==> config.mk <==
export PLATFORM = ihp-sg13g2
export DESIGN_NAME = dram_arbiter_flat
export DESIGN_NICKNAME = d
export VERILOG_FILES = /design/src/rtl/dram_arbiter_pkg.sv /design/src/rtl/dram_arbiter_if.sv /design/src/rtl/dram_arbiter_arb_pick.sv /design/src/rtl/dram_arbiter.sv /design/src/flat_wrapper.sv
export SDC_FILE = /design/constraint.sdc
export NUM_CORES = 1
export LEC_CHECK = 0
export ABC_AREA = 1
export BUFFER_PORTS_ARGS = -buffer_cell sg13g2_buf_2
export CAP_MARGIN = 25
export CORE_AREA = 18 18 585 588
export CTS_CLUSTER_DIAMETER = 30
export DETAILED_ROUTE_END_ITERATION = 10
export DIE_AREA = 0 0 603 606
export RECOVER_POWER = 50
export SYNTH_ARGS = -nofsm -noshare
export SYNTH_HDL_FRONTEND = slang
export SYNTH_SLANG_ARGS = --single-unit
==> constraint.sdc <==
create_clock -name CLK -period 1.1 [get_ports CLK]
set_clock_uncertainty 0.1 [all_clocks]
set_input_delay 0 -clock CLK [delete_from_list [all_inputs] [get_ports CLK]]
set_output_delay 0 -clock CLK [all_outputs]
set_load 0.005 [all_outputs]
==> src/rtl/dram_arbiter_pkg.sv <==
// Shared definitions for the DRAMCON user-port arbiter: request codes,
// arbiter state encoding and a request-validity helper.
package dram_arbiter_pkg;

  // Request codes presented by requesters and forwarded to DRAMCON.
  typedef enum logic [1:0] {
    REQ_NONE  = 2'b00,
    REQ_READ  = 2'b01,
    REQ_WRITE = 2'b10,
    REQ_RSVD  = 2'b11
  } req_e;

  // Arbiter transaction phases.
  typedef enum logic [1:0] {
    IDLE,
    ISSUE,
    WAITHI,
    WAITLO
  } arb_state_e;

  // Only read and write are real requests; the reserved code counts as none.
  function automatic logic is_valid_req(input logic [1:0] code);
    return (code == REQ_READ) || (code == REQ_WRITE);
  endfunction

endpackage

==> src/rtl/dram_arbiter_if.sv <==
// Bundle of requester-side and DRAMCON-side signals around the arbiter.
// slave: the arbiter's view; master: the view of the surrounding logic.
interface dram_arbiter_if #(
  parameter int DATA_W = 512,
  parameter int ADDR_W = 32
);

  // Requester 0 (sort core)
  logic [1:0]        R0_REQ;
  logic [ADDR_W-1:0] R0_INITADR;
  logic [ADDR_W-1:0] R0_BLOCKS;
  logic [DATA_W-1:0] R0_DIN;
  logic              R0_ACK;
  logic              R0_W;
  logic              R0_DOUTEN;

  // Requester 1 (read-back / LCD dump)
  logic [1:0]        R1_REQ;
  logic [ADDR_W-1:0] R1_INITADR;
  logic [ADDR_W-1:0] R1_BLOCKS;
  logic [DATA_W-1:0] R1_DIN;
  logic              R1_ACK;
  logic              R1_W;
  logic              R1_DOUTEN;

  // Current owner, one-hot
  logic [1:0]        GNT;

  // DRAMCON user port
  logic [1:0]        D_REQ;
  logic [ADDR_W-1:0] D_INITADR;
  logic [ADDR_W-1:0] D_ELEM;
  logic [DATA_W-1:0] D_DIN;
  logic              D_BUSY;
  logic              D_W;
  logic              D_DOUTEN;

  modport slave (
    input  R0_REQ, R0_INITADR, R0_BLOCKS, R0_DIN,
    input  R1_REQ, R1_INITADR, R1_BLOCKS, R1_DIN,
    output R0_ACK, R0_W, R0_DOUTEN,
    output R1_ACK, R1_W, R1_DOUTEN,
    output GNT,
    output D_REQ, D_INITADR, D_ELEM, D_DIN,
    input  D_BUSY, D_W, D_DOUTEN
  );

  modport master (
    output R0_REQ, R0_INITADR, R0_BLOCKS, R0_DIN,
    output R1_REQ, R1_INITADR, R1_BLOCKS, R1_DIN,
    input  R0_ACK, R0_W, R0_DOUTEN,
    input  R1_ACK, R1_W, R1_DOUTEN,
    input  GNT,
    input  D_REQ, D_INITADR, D_ELEM, D_DIN,
    output D_BUSY, D_W, D_DOUTEN
  );

endinterface

==> src/rtl/dram_arbiter_arb_pick.sv <==
// Two-way winner select for the DRAM arbiter.
// ARB_ROUNDROBIN_EN defined: ties go to the requester that did not win last;
// the preference pointer moves on every grant.
// ARB_ROUNDROBIN_EN undefined: fixed priority, requester 0 wins ties.
module dram_arbiter_arb_pick (
`ifdef ARB_ROUNDROBIN_EN
  input  logic       clk,
  input  logic       rst_n,
  input  logic       grant_i,
`endif
  input  logic [1:0] valid_i,
  output logic [1:0] win_o
);

`ifdef ARB_ROUNDROBIN_EN
  // Index of the requester that wins the next tie.
  logic ptr_q;

  // One-hot winner, tie broken by the pointer.
  // NOTE: give every always_comb output a default first so no path leaves it unassigned (latch).
  always_comb begin
    win_o = valid_i;
    if (valid_i == 2'b11) begin
      win_o = ptr_q ? 2'b10 : 2'b01;
    end
  end

  // Prefer the loser of each grant next time.
  // NOTE: sequential state uses non-blocking assignments and an async active-low reset term.
  always_ff @(posedge clk or negedge rst_n) begin
    if (!rst_n) begin
      ptr_q <= 1'b0;
    end else if (grant_i) begin
      ptr_q <= ~win_o[1];
    end
  end
`else
  // Fixed priority: requester 0 first.
  always_comb begin
    win_o = valid_i;
    if (valid_i[0]) begin
      win_o = 2'b01;
    end
  end
`endif

endmodule

==> src/rtl/dram_arbiter.sv <==
// Shares the DRAMCON user port between the sort core (R0) and the
// read-back / LCD dump engine (R1). One transaction at a time: grant,
// pulse D_REQ for one cycle, then hold ownership until DRAMCON has raised
// and dropped D_BUSY. Write pulls and read valids go to the owner only.
// Build option: ARB_ROUNDROBIN_EN selects round-robin tie breaking
// (default is fixed priority with R0 first).
module dram_arbiter
  import dram_arbiter_pkg::*;
#(
  parameter int DATA_W = 512,
  parameter int ADDR_W = 32
) (
  input logic           CLK,
  input logic           RST_X,
  dram_arbiter_if.slave bus
);

  arb_state_e        state_q;
  logic [1:0]        gnt_q;
  logic [1:0]        ack_q;
  logic [1:0]        d_req_q;
  logic [ADDR_W-1:0] d_initadr_q;
  logic [ADDR_W-1:0] d_elem_q;

  logic [1:0]        req_valid;
  logic [1:0]        gnt_d;
  logic              grant_go;
  logic [DATA_W-1:0] din_sel;

  assign req_valid = {is_valid_req(bus.R1_REQ), is_valid_req(bus.R0_REQ)};
  // Grants happen only from IDLE while DRAMCON is not busy.
  assign grant_go  = (state_q == IDLE) && !bus.D_BUSY && (|req_valid);

  dram_arbiter_arb_pick u_arb_pick (
`ifdef ARB_ROUNDROBIN_EN
    .clk     (CLK),
    .rst_n   (RST_X),
    .grant_i (grant_go),
`endif
    .valid_i (req_valid),
    .win_o   (gnt_d)
  );

  // Transaction FSM with registered DRAMCON command, grant and ACK outputs.
  always_ff @(posedge CLK or negedge RST_X) begin
    if (!RST_X) begin
      state_q     <= IDLE;
      gnt_q       <= 2'b00;
      ack_q       <= 2'b00;
      d_req_q     <= REQ_NONE;
      d_initadr_q <= '0;
      d_elem_q    <= '0;
    end else begin
      ack_q <= 2'b00;
      unique case (state_q)
        IDLE: begin
          if (grant_go) begin
            gnt_q       <= gnt_d;
            ack_q       <= gnt_d;
            d_req_q     <= gnt_d[1] ? bus.R1_REQ     : bus.R0_REQ;
            d_initadr_q <= gnt_d[1] ? bus.R1_INITADR : bus.R0_INITADR;
            d_elem_q    <= gnt_d[1] ? bus.R1_BLOCKS  : bus.R0_BLOCKS;
            state_q     <= ISSUE;
          end
        end
        ISSUE: begin
          d_req_q <= REQ_NONE;
          state_q <= WAITHI;
        end
        WAITHI: begin
          if (bus.D_BUSY) begin
            state_q <= WAITLO;
          end
        end
        WAITLO: begin
          if (!bus.D_BUSY) begin
            gnt_q   <= 2'b00;
            state_q <= IDLE;
          end
        end
      endcase
    end
  end

  // Write data follows the owner; R0 is the default when idle.
  assign din_sel = gnt_q[1] ? bus.R1_DIN : bus.R0_DIN;

  assign bus.D_DIN     = din_sel;
  assign bus.D_REQ     = d_req_q;
  assign bus.D_INITADR = d_initadr_q;
  assign bus.D_ELEM    = d_elem_q;
  assign bus.GNT       = gnt_q;
  assign bus.R0_ACK    = ack_q[0];
  assign bus.R1_ACK    = ack_q[1];
  // Strobes with no owner are dropped.
  assign bus.R0_W      = bus.D_W & gnt_q[0];
  assign bus.R1_W      = bus.D_W & gnt_q[1];
  assign bus.R0_DOUTEN = bus.D_DOUTEN & gnt_q[0];
  assign bus.R1_DOUTEN = bus.D_DOUTEN & gnt_q[1];

endmodule

==> src/flat_wrapper.sv <==
// flat-port wrapper written by rule: the top's interface ports become plain ports
module dram_arbiter_flat import dram_arbiter_pkg::*;
#(
  parameter int DATA_W = 512,
  parameter int ADDR_W = 32
)
  (CLK, RST_X, bus_R0_REQ, bus_R0_INITADR, bus_R0_BLOCKS, bus_R0_DIN, bus_R1_REQ, bus_R1_INITADR, bus_R1_BLOCKS, bus_R1_DIN, bus_R0_ACK, bus_R0_W, bus_R0_DOUTEN, bus_R1_ACK, bus_R1_W, bus_R1_DOUTEN, bus_GNT, bus_D_REQ, bus_D_INITADR, bus_D_ELEM, bus_D_DIN, bus_D_BUSY, bus_D_W, bus_D_DOUTEN);
  dram_arbiter_if #(.DATA_W(DATA_W), .ADDR_W(ADDR_W)) bus_i ();
  input logic CLK;
  input logic RST_X;
  input wire logic [$bits(bus_i.R0_REQ)-1:0] bus_R0_REQ;
  input wire logic [$bits(bus_i.R0_INITADR)-1:0] bus_R0_INITADR;
  input wire logic [$bits(bus_i.R0_BLOCKS)-1:0] bus_R0_BLOCKS;
  input wire logic [$bits(bus_i.R0_DIN)-1:0] bus_R0_DIN;
  input wire logic [$bits(bus_i.R1_REQ)-1:0] bus_R1_REQ;
  input wire logic [$bits(bus_i.R1_INITADR)-1:0] bus_R1_INITADR;
  input wire logic [$bits(bus_i.R1_BLOCKS)-1:0] bus_R1_BLOCKS;
  input wire logic [$bits(bus_i.R1_DIN)-1:0] bus_R1_DIN;
  output wire logic [$bits(bus_i.R0_ACK)-1:0] bus_R0_ACK;
  output wire logic [$bits(bus_i.R0_W)-1:0] bus_R0_W;
  output wire logic [$bits(bus_i.R0_DOUTEN)-1:0] bus_R0_DOUTEN;
  output wire logic [$bits(bus_i.R1_ACK)-1:0] bus_R1_ACK;
  output wire logic [$bits(bus_i.R1_W)-1:0] bus_R1_W;
  output wire logic [$bits(bus_i.R1_DOUTEN)-1:0] bus_R1_DOUTEN;
  output wire logic [$bits(bus_i.GNT)-1:0] bus_GNT;
  output wire logic [$bits(bus_i.D_REQ)-1:0] bus_D_REQ;
  output wire logic [$bits(bus_i.D_INITADR)-1:0] bus_D_INITADR;
  output wire logic [$bits(bus_i.D_ELEM)-1:0] bus_D_ELEM;
  output wire logic [$bits(bus_i.D_DIN)-1:0] bus_D_DIN;
  input wire logic [$bits(bus_i.D_BUSY)-1:0] bus_D_BUSY;
  input wire logic [$bits(bus_i.D_W)-1:0] bus_D_W;
  input wire logic [$bits(bus_i.D_DOUTEN)-1:0] bus_D_DOUTEN;
  assign bus_i.R0_REQ = bus_R0_REQ;
  assign bus_i.R0_INITADR = bus_R0_INITADR;
  assign bus_i.R0_BLOCKS = bus_R0_BLOCKS;
  assign bus_i.R0_DIN = bus_R0_DIN;
  assign bus_i.R1_REQ = bus_R1_REQ;
  assign bus_i.R1_INITADR = bus_R1_INITADR;
  assign bus_i.R1_BLOCKS = bus_R1_BLOCKS;
  assign bus_i.R1_DIN = bus_R1_DIN;
  assign bus_R0_ACK = bus_i.R0_ACK;
  assign bus_R0_W = bus_i.R0_W;
  assign bus_R0_DOUTEN = bus_i.R0_DOUTEN;
  assign bus_R1_ACK = bus_i.R1_ACK;
  assign bus_R1_W = bus_i.R1_W;
  assign bus_R1_DOUTEN = bus_i.R1_DOUTEN;
  assign bus_GNT = bus_i.GNT;
  assign bus_D_REQ = bus_i.D_REQ;
  assign bus_D_INITADR = bus_i.D_INITADR;
  assign bus_D_ELEM = bus_i.D_ELEM;
  assign bus_D_DIN = bus_i.D_DIN;
  assign bus_i.D_BUSY = bus_D_BUSY;
  assign bus_i.D_W = bus_D_W;
  assign bus_i.D_DOUTEN = bus_D_DOUTEN;
  dram_arbiter #(.DATA_W(DATA_W), .ADDR_W(ADDR_W)) u_core (.CLK(CLK), .RST_X(RST_X), .bus(bus_i));
endmodule
==> impl_summary.log, run 1 <==
[metrics] clock network latency to the later pin of the worst-skew pair: 230 ps
[metrics] fillcell total: 23810
[metrics] y dimension of the die: between 600 and 700 um
[metrics] RR Startpoint: u_core.state_q[0]$_DFFE_PN0P_
[metrics] Sum Neg Setup Slack: -45680 ps
[metrics] CP Launch Type: flip-flop
[metrics] maximum level of the CTS H-tree: 4
[metrics] cell area after synthesis: between 15000 and 20000 um2
[metrics] dominant cell type by count on the critical path: buf_16
[metrics] proportion of layout cells with a drive suffix above 1: 68.00%
[metrics] slowest cell delay on critical path: 240 ps
[metrics] final worst setup slack: -183.1 ps
[metrics] Pre-antenna DRT Iters: 4
[metrics] overall fraction of global-route tracks in use: a little under an eighth
[metrics] DRT iter0 DRCs: between 1500 and 2000
[metrics] Crit path required time: 1000 ps
[metrics] cell-by-cell listing of the critical path: buf_16 -> buf_16 -> buf_16 -> buf_16 -> buf_16 -> mux2_2 -> buf_8
[metrics] clock tree from TritonCTS: done
[metrics] count of mapped cells out of synthesis: about 1000
[metrics] unrepaired setup endpoints after global routing: yes
[metrics] worst slack, placed: -316.7 ps
[metrics] placement row count: 150
[metrics] final-report max-slew violation count: 0
[metrics] via count: 19256
[metrics] Power Dens Cells: about 730 nW/um2
[metrics] leakage power figure: between 15 and 20 uW
[metrics] number of nets in the layout: about 4300
[metrics] Power, Total: around 32000 uW
[metrics] Final Wtd Congestion: a little over 0.7
[metrics] internal cell power: between 20000 and 25000 uW
[metrics] register share of total power: 17.8%
[metrics] post-detailed-routing wire length: 350400 um
[metrics] initial core utilization: under 10%
[metrics] final hold violation count: 1
[metrics] Peak Freq: ~800 MHz
[metrics] sw power: 10870 uW
[metrics] die outline area: around 370000 um2
[metrics] actual transition at the worst max-transition pin: around 440 ps
[metrics] TritonCTS buffer count: 17
[metrics] Combinational Power Share: between 70% and 80%
[metrics] largest net degree at the start of global routing: 17
[metrics] cell depth of the worst min-delay path: 4
[metrics] endpoint class of the critical path: output port
[metrics] Data arrival, critical path: 1180 ps
[metrics] reg-to-reg setup timing slack: -20 ps
[metrics] depth of the worst register-to-register path: 8
[metrics] pins over their fanout limit: 1
[metrics] Mean Syn Cell Area: roughly 17 um2
[metrics] Endpoint, Worst Hold: u_core.bus.D_ELEM[31]$_DFFE_PN0P_
[metrics] Core Area: roughly 320000 um2
[metrics] die width: approximately 600 um
[metrics] number of failing setup endpoints in the final timing report: around 520
[metrics] wire length of the first global-routing pass: 392500 um
[metrics] tap cell instance count: 0
[metrics] CTS clock-pin slew for the worst setup and hold paths: roughly 30 ps
[metrics] min-delay src: bus_R1_BLOCKS[31]
[metrics] final worst-path cycle share: 116.6%
[metrics] standard cell area after detailed placement: 35540 um2
[metrics] violations in the final reports: negative hold slack, max-fanout violations, negative setup slack
[metrics] clock tree sinks: 72
[metrics] sequential fraction of the synthesis area: 19.68%
[metrics] endpoint of the lowest-slack register-to-register path: u_core.bus.D_INITADR[16]$_DFFE_PN0P_
[metrics] grt total ovfl: 0
[metrics] final antenna-violating net count: 0
[metrics] number of maximum-capacitance constraint violations: 0
[metrics] Worst setup startpoint: u_core.bus.GNT[1]$_DFFE_PN0P_
[metrics] initial antenna violation count: approximately 320
[metrics] via count of the first global-routing pass: 18671
[metrics] Residual DRC: 0
[metrics] clock root buffer master: buf_16
[metrics] post-detailed-placement half-perimeter wirelength: between 300000 and 400000 um
[metrics] Max-slew headroom: between 80% and 90%
[metrics] clock network fraction of design power: between 10% and 20%
[metrics] number of top-level pins: ~1700
[metrics] critical setup path kind: reg2out
[metrics] peak fanout along the critical path: 7
[metrics] hold crit path type: in2reg
[metrics] Worst IR Drop VDD: ~0.018 V
[metrics] synthesis-stage register bit count: 72
[metrics] drt wl/cell: approximately 110 um
[metrics] routed via count divided by cell count: 6.121
[metrics] deepest clock path buffer count: 2
[metrics] slowest cell on the critical path: mux2_2
[metrics] net count after synthesis: roughly 2200
[metrics] post-layout instance area: 43470 um2
[metrics] synth warn: 1
[metrics] final hold slack: -2.116 ps
[metrics] run status: complete, but fails checks
[metrics] number of different library cells in the post-synthesis netlist: 19
[metrics] Sw Ratio: between 30 and 40%
[metrics] post-route minimum period: between 1000 and 1500 ps
[metrics] # port buffers: roughly 1700
[metrics] synthesis-to-layout area growth: 142.5%
layout by cell type, fill, tap and decap left out, types with 2 or more instances in the layout:
| master | Yosys | routed |
|---|---|---|
| antennanp | 0 | 24 |
| buf_1 | 24 | 119 |
| buf_16 | 10 | 89 |
| buf_2 | 36 | 1547 |
| buf_4 | 7 | 115 |
| buf_8 | 12 | 166 |
| dfrbpq_1 | 72 | 70 |
| dfrbpq_2 | 0 | 2 |
| dlygate4sd3_1 | 0 | 127 |
| inv_1 | 10 | 17 |
| mux2_1 | 512 | 473 |
| mux2_2 | 0 | 39 |
| nand2_1 | 99 | 90 |
| nand2_2 | 52 | 61 |
| nand2b_1 | 31 | 30 |
| nand2b_2 | 99 | 100 |
| nand3_1 | 68 | 68 |
| nor2b_2 | 2 | 2 |
| xnor2_1 | 2 | 2 |
repair_timing:
action	in CTS	in global routing
endpoints found under the hold margin	64	7
resized for setup	313	189
pin swaps	0	10
setup endpoints to repair	553	577
setup buffers	20	39
hold buffers	124	3
registers in the layout (all words and copies together) (netlist names):
| name | cells |
|---|---|
| u_core.ack_q | 2 |
| u_core.bus.D_ELEM | 32 |
| u_core.bus.D_REQ | 2 |
| u_core.state_q | 2 |
| u_core.bus.GNT | 2 |
| u_core.bus.D_INITADR | 32 |
routing by layer:
layer / routed length [um] / up-vias / global-route usage [%]
Metal5: 6206 / - / 0.05249
Metal4: 11750 / 566 / 0.6348
Metal3: 163600 / 1433 / 20.68
Metal2: 168900 / 9352 / 26.33
Metal1: - / 7905 / -
logic make-up (layout without fill, tap and decap cells):
| kind of cell | count (synthesis) | after routing | synth area share [%] |
|---|---|---|---|
| multiplexers | 512 | 512 | 51.83 |
| AND/OR/NAND/NOR | 353 | 353 | 20.45 |
| buffers and inverters | 99 | 2181 | 7.775 |
| flip-flops | 72 | 72 | 19.68 |
| AO/OA/AOI/OAI | 2 | 2 | 0.1012 |
| other | 0 | 24 | 0 |
| XOR/XNOR | 2 | 2 | 0.1620 |
cell type report:
cell class,instances,area (um2),area share (%)
inverter,10,56.25,0.1294
sequential,72,3531,8.123
multi-input combinational,869,13110,30.17
clock buffer,17,771.1,1.774
antenna,24,130.6,0.3005
clock inverter,8,43.55,0.1002
timing repair buffer,2146,25820,59.40
per-stage QoR:
stage,utilization (%),cells
after floorplan,-,1040
after global placement,11.05,2913
after detailed placement,11.07,2918
after CTS,12.88,3087
after global routing,13.53,3142
final,13.54,3146
power by group through the flow:
stage	clock network, uW	logic (uW)	registers, uW
2_1_floorplan	0	7030	5470
3_3_place_gp	0	17500	5590
3_5_place_dp	0	17500	5580
4_1_cts	3450	20900	5570
5_1_grt	3610	23400	5670
6_report	3410	22600	5610
how the worst max path moves through the flow:
stage / to / slack, ps / cells after the start
3_5_place_dp: u_core.bus.D_REQ[0]$_DFFE_PN0P_ / -320 / 9
2_1_floorplan: u_core.bus.D_ELEM[21]$_DFFE_PN0P_ / 110 / 7
6_report: bus_D_DIN[81] / -180 / 7
5_1_grt: bus_D_DIN[442] / -240 / 7
3_3_place_gp: u_core.bus.D_REQ[0]$_DFFE_PN0P_ / -290 / 9
4_1_cts: bus_D_DIN[81] / -230 / 7
synthesized netlist by cell type (all sizes together):
master,number,area (um2)
mux2,512,9290
nand2,151,1285
nand2b,130,1718
buf,89,1339
dfrbpq,72,3527
nand3,68,616.9
inv,10,54.43
nor2b,2,25.40
xnor2,2,29.03
a21oi,1,9.072
nand3b,1,12.70
nor2,1,7.258
o21ai,1,9.072
worst max-delay path, delay by kind of cell (launching register included):
kind | cells | cell delay (ps)
DFF | 1 | 200
muxes | 1 | 240
buffers and inverters | 6 | 520
Note: power is estimated with default switching activity, not from simulation.
==> run 2, diff against run 1 <==
- BUFFER_PORTS_ARGS: -buffer_cell sg13g2_buf_2 -> -buffer_cell sg13g2_buf_4
==> impl_summary.log, run 2 (synthesis gave the netlist of run 1 again) <==
[metrics] run status: complete, but fails checks
[metrics] violations in the final reports: max-fanout violations, negative setup slack
[metrics] initial core utilization: 5.581% (unchanged)
[metrics] cell type group with the largest total delay on the critical path: buffers and inverters
[metrics] Crit path required time: 1000 ps (about the same)
[metrics] initial antenna violation count: 154 (-51%)
[metrics] leakage power figure: 17.52 uW (-1.4%)
[metrics] synthesis-to-layout area growth: 183.0%
[metrics] number of failing setup endpoints in the final timing report: 563 (+7.9%)
[metrics] routed via count divided by cell count: 5.864 (-4.2%)
[metrics] post-detailed-placement half-perimeter wirelength: 334900 um (+0.45%)
[metrics] most common cell after layout, fill and taps aside: buf_4
[metrics] slowest cell on the critical path: dfrbpq_2
[metrics] final antenna-violating net count: 0 (unchanged)
[metrics] Pre-antenna DRT Iters: 4 (unchanged)
[metrics] proportion of layout cells with a drive suffix above 1: 68.21% (+0.21 points)
[metrics] unrepaired setup endpoints after global routing: yes
[metrics] number of maximum-capacitance constraint violations: 0 (unchanged)
[metrics] grt total ovfl: 0 (unchanged)
[metrics] fillcell total: 23191 (-2.6%)
[metrics] endpoint class of the critical path: output port
[metrics] largest net degree at the start of global routing: 17 (unchanged)
[metrics] drt wl/cell: 111.9 um (+0.49%)
[metrics] maximum level of the CTS H-tree: 4 (unchanged)
[metrics] via count of the first global-routing pass: 18619 (-0.28%)
[metrics] wire length of the first global-routing pass: 395700 um (+0.83%)
[metrics] number of top-level pins: 1747 (unchanged)
[metrics] standard cell area after detailed placement: 44870 um2 (+26%)
[metrics] cell-by-cell listing of the critical path: buf_16 -> buf_2 -> buf_16 -> buf_2 -> buf_8 -> mux2_1 -> buf_4
[metrics] critical setup path kind: reg2out
[metrics] Residual DRC: 0 (unchanged)
[metrics] die outline area: 365400 um2 (unchanged)
[metrics] # port buffers: 1746 (unchanged)
[metrics] overall fraction of global-route tracks in use: 11.85% (+0.044 points)
[metrics] final worst setup slack: -189.8 ps (-6.687 ps)
[metrics] final worst-path cycle share: 117.3% (+0.61 points)
[metrics] deepest clock path buffer count: 2 (unchanged)
[metrics] sequential cell area in the final layout: 3529 um2 (about the same)
[metrics] slowest cell delay on critical path: 200 ps (-40 ps)
[metrics] Final Wtd Congestion: 0.7323 (+2.1%)
[metrics] placement row count: 150 (unchanged)
[metrics] number of nets in the layout: 4238 (-0.91%)
[metrics] DRT iter0 DRCs: 1578 (+3.9%)
[metrics] CP Launch Type: flip-flop
[metrics] most used cells in the layout excluding fill and tap cells: buf_4, mux2_1, dlygate4sd3_1
[metrics] cell depth of the worst min-delay path: 6 (+2)
[metrics] Peak Freq: 775.3 MHz (-0.52%)
[metrics] post-route minimum period: 1290 ps (+6.687 ps)
[metrics] Worst setup startpoint: u_core.bus.GNT[1]$_DFFE_PN0P_
[metrics] Data arrival, critical path: 1190 ps (about the same)
[metrics] clock network latency to the later pin of the worst-skew pair: 230 ps (about the same)
[metrics] Core Area: 321100 um2 (unchanged)
[metrics] post-layout instance area: 50730 um2 (+17%)
[metrics] Max-slew headroom: 85.60% (+3.0 points)
[metrics] tap cell instance count: 0 (unchanged)
[metrics] final-report max-slew violation count: 0 (unchanged)
[metrics] depth of the worst register-to-register path: 7 (-1)
[metrics] endpoint of the lowest-slack register-to-register path: u_core.bus.D_ELEM[19]$_DFFE_PN0P_
[metrics] final hold violation count: 0 (-1)
[metrics] clock tree sinks: 72 (unchanged)
[metrics] cell depth of the worst setup path: 7 (unchanged)
[metrics] reg-to-reg setup timing slack: -80 ps (-60 ps)
[metrics] clock root buffer master: buf_16
[metrics] peak fanout along the critical path: 8 (+1)
[metrics] Power Dens Cells: 653.8 nW/um2 (-10%)
[metrics] combined buffer and inverter count along the critical path: 6 (unchanged)
[metrics] die width: 603 um (unchanged)
[metrics] via count: 18242 (-5.3%)
[metrics] TritonCTS buffer count: 17 (unchanged)
[metrics] RR Startpoint: u_core.state_q[1]$_DFFE_PN0P_
[metrics] final hold slack: 39.94 ps (+42.06 ps)
[metrics] y dimension of the die: 606 um (unchanged)
[metrics] clock tree from TritonCTS: done
[metrics] CTS clock-pin slew for the worst setup and hold paths: 30 ps (about the same)
[metrics] total area of multi-input combinational cells: 13100 um2 (-0.11%)
[metrics] Worst IR Drop VDD: 0.01176 V (-34%)
[metrics] post-detailed-routing wire length: 348200 um (-0.63%)
[metrics] Worst setup endpoint: bus_D_DIN[510]
[metrics] actual transition at the worst max-transition pin: 361.0 ps (-75.20 ps)
[metrics] pins over their fanout limit: 1 (unchanged)
[metrics] hold crit path type: in2reg
-- run 2: worst reg2reg max path, stage delays in order (launching register included) --
cell and delay [ps]:
dfrbpq_1 170, nor2_1 120, nor2b_2 170, buf_8 110, buf_2 120, buf_2 100
nand3_1 130, nand2_2 50
-- run 2: stage by stage --
step                      power [uW]  setup TNS [ps]  instances  util (%)  setup slack (ps)
after floorplan                12500               0       1040         -             114.0
after global placement         26360          -21990       2897     13.97            -331.1
after detailed placement       26490          -30210       2898     13.97            -306.8
after CTS                      32010         -113010       3068     15.36            -322.5
after global routing           34400         -140640       3110     15.79            -371.9
final                          33170          -46740       3111     15.80            -189.8
-- run 2: where the power goes --
group / switching [uW] / internal, uW
Sequential: 465 / 5120
Combinational: 9380 / 14800
Clock: 1130 / 2250
-- run 2: layout make-up --
type                       instances  area share, %
multi-input combinational        869          25.82
sequential                        72          6.957
timing repair buffer            2107          65.21
antenna                           28         0.3004
clock buffer                      17          1.520
inverter                          10         0.1073
clock inverter                     8        0.08584
-- run 2: routing by layer --
layer / wire (um) / GRT usage [%] / up-vias
Metal5: 4178 / 0.09301 / -
Metal4: 9386 / 0.6448 / 292
Metal3: 164400 / 20.62 / 963
Metal2: 170200 / 26.54 / 9164
Metal1: - / - / 7823
-- run 2: timing repair --
item,in CTS,in global routing
setup buffers,16,22
gates resized for setup,153,142
endpoints found under the hold margin,81,0
setup endpoints to repair,565,583
hold buffers,131,0
-- run 2: worst min path at each step --
stage,slack (ps),to,start
after CTS,20,u_core.bus.D_REQ[1]$_DFFE_PN0P_,bus_R0_REQ[1]
final,40,u_core.bus.D_REQ[1]$_DFFE_PN0P_,bus_R0_REQ[1]
after global routing,70,u_core.bus.D_REQ[1]$_DFFE_PN0P_,bus_R0_REQ[1]
after detailed placement,140,u_core.bus.D_ELEM[15]$_DFFE_PN0P_,RST_X
after floorplan,-50,bus_R0_W,bus_D_W
after global placement,130,u_core.bus.D_ELEM[15]$_DFFE_PN0P_,RST_X
==> run 3, diff against run 2 <==
- CTS_CLUSTER_SIZE: default -> 7
- RECOVER_POWER: 50 -> 100
==> impl_summary.log, run 3 (synthesis gave the netlist of run 1 again) <==
[metrics] run status: complete, but fails checks
[metrics] violations in the final reports: max-fanout violations, negative setup slack
[metrics] post-layout util: 15.75% (-0.045 points)
[metrics] deepest clock path buffer count: 2 (unchanged)
[metrics] y dimension of the die: 606 um (unchanged)
[metrics] final worst setup slack: -216.2 ps (-26.47 ps)
[metrics] most common cell after layout, fill and taps aside: buf_4
[metrics] pins over their fanout limit: 1 (unchanged)
[metrics] standard cell area after detailed placement: 44870 um2 (unchanged)
[metrics] actual transition at the worst max-transition pin: 359.9 ps (-1.064 ps)
[metrics] CTS clock-pin slew for the worst setup and hold paths: 30 ps (about the same)
[metrics] Worst IR Drop VDD: 0.01489 V (+27%)
[metrics] initial core utilization: 5.581% (unchanged)
[metrics] overall fraction of global-route tracks in use: 11.85% (unchanged)
[metrics] post-layout instance area: 50580 um2 (-0.29%)
[metrics] number of nets in the layout: 4238 (unchanged)
[metrics] Data arrival, critical path: 1220 ps (+30 ps)
[metrics] maximum level of the CTS H-tree: 4 (unchanged)
[metrics] via count: 18290 (+0.26%)
[metrics] Pre-antenna DRT Iters: 4 (unchanged)
[metrics] largest net degree at the start of global routing: 17 (unchanged)
[metrics] critical setup path kind: reg2out
[metrics] Residual DRC: 0 (unchanged)
[metrics] Final Wtd Congestion: 0.7323 (unchanged)
[metrics] wire length of the first global-routing pass: 395700 um (unchanged)
[metrics] worst slack, placed: -306.8 ps (unchanged)
[metrics] proportion of layout cells with a drive suffix above 1: 67.34% (-0.88 points)
[metrics] Max-slew headroom: 85.65% (about the same)
[metrics] clock network latency to the later pin of the worst-skew pair: 230 ps (about the same)
[metrics] final-report max-slew violation count: 0 (unchanged)
[metrics] final antenna-violating net count: 0 (unchanged)
[metrics] Peak Freq: 759.7 MHz (-2.0%)
[metrics] final hold slack: 40.53 ps (+0.5940 ps)
[metrics] CP Launch Type: flip-flop
[metrics] die width: 603 um (unchanged)
[metrics] clock tree from TritonCTS: done
[metrics] placement row count: 150 (unchanged)
[metrics] routed via count divided by cell count: 5.879 (+0.26%)
[metrics] post-route minimum period: 1316 ps (+26.47 ps)
[metrics] TritonCTS buffer count: 17 (unchanged)
[metrics] die outline area: 365400 um2 (unchanged)
[metrics] grt total ovfl: 0 (unchanged)
[metrics] unrepaired setup endpoints after global routing: yes
[metrics] number of top-level pins: 1747 (unchanged)
[metrics] initial antenna violation count: 154 (unchanged)
[metrics] endpoint class of the critical path: output port
[metrics] clock root buffer master: buf_16
[metrics] # port buffers: 1746 (unchanged)
[metrics] hold crit path type: in2reg
[metrics] tap cell instance count: 0 (unchanged)
[metrics] Core Area: 321100 um2 (unchanged)
[metrics] clock tree sinks: 72 (unchanged)
[metrics] DRT iter0 DRCs: 1581 (+0.19%)
[metrics] drt wl/cell: 112.0 um (about the same)
[metrics] number of maximum-capacitance constraint violations: 0 (unchanged)
[metrics] Power Dens Cells: 651.6 nW/um2 (-0.34%)
[metrics] leakage power figure: 17.52 uW (about the same)
[metrics] final worst-path cycle share: 119.7% (+2.4 points)
[metrics] most used cells in the layout excluding fill and tap cells: buf_4, mux2_1, dlygate4sd3_1
[metrics] number of failing setup endpoints in the final timing report: 558 (-0.89%)
[metrics] Crit path required time: 1000 ps (about the same)
[metrics] synthesis-to-layout area growth: 182.2%
[metrics] final hold violation count: 0 (unchanged)
[metrics] post-detailed-routing wire length: 348300 um (about the same)
[metrics] peak fanout along the critical path: 8 (unchanged)
[metrics] post-detailed-placement half-perimeter wirelength: 334900 um (unchanged)
[metrics] via count of the first global-routing pass: 18619 (unchanged)
run 3: worst max-delay path, stage by stage (launching register included):
cell and delay (ps):
dfrbpq_2 200, buf_16 90, buf_2 100, buf_16 80, buf_2 90, buf_8 90, mux2_1 210, buf_4 110
run 3: area by class of cell:
| type | instances | area (um2) |
|---|---|---|
| inverter | 10 | 54.43 |
| antenna | 28 | 152.4 |
| sequential | 72 | 3529 |
| clock inverter | 8 | 43.55 |
| clock buffer | 17 | 771.1 |
| multi-input combinational | 869 | 13100 |
| fill | 23203 | 270600 |
| timing repair buffer | 2107 | 32930 |
run 3: stage by stage:
step                      power (uW)  std cells  TNS (ps)
after global placement         26360       2897    -21990
after CTS                      32010       3068   -113010
after detailed placement       26490       2898    -30210
after global routing           34170       3110   -140280
final                          32960       3111    -46730
after floorplan                12500       1040         0
run 3: power breakdown:
part / total [uW] / switching, uW / internal, uW
logic: 24000 / 9420 / 14600
clock network: 3380 / 1120 / 2250
registers: 5550 / 437 / 5120
run 3: what timing repair did:
item | 4_1_cts | 5_1_grt
endpoints found under the hold margin | 81 | 0
setup endpoints to repair | 565 | 583
hold buffers | 131 | 0
resized for setup | 153 | 142
setup buffers | 16 | 22
cloned | 0 | 0
run 3: final timing paths:
path                                                 startpoint                                    to  slack [ps]  cells past startpoint
worst max-delay path              u_core.bus.GNT[1]$_DFFE_PN0P_                        bus_D_DIN[510]        -220                      7
worst min-delay path                              bus_R0_REQ[1]       u_core.bus.D_REQ[1]$_DFFE_PN0P_          40                      6
worst max register to register    u_core.state_q[1]$_DFFE_PN0P_     u_core.bus.D_ELEM[19]$_DFFE_PN0P_         -90                      7
worst min register to register  u_core.bus.D_REQ[0]$_DFFE_PN0P_       u_core.bus.D_REQ[0]$_DFFE_PN0P_         190                      2
max in group asynchronous                                 RST_X  u_core.bus.D_INITADR[16]$_DFFE_PN0P_         -90                      4
min in group asynchronous                                 RST_X     u_core.bus.D_ELEM[15]$_DFFE_PN0P_         360                      2
run 3: layer usage:
metal / up-vias / GRT usage, % / wire length, um
Metal1: 7826 / - / -
Metal2: 9230 / 26.54 / 171000
Metal3: 952 / 20.62 / 164700
Metal4: 282 / 0.6448 / 8615
Metal5: - / 0.09301 / 4025
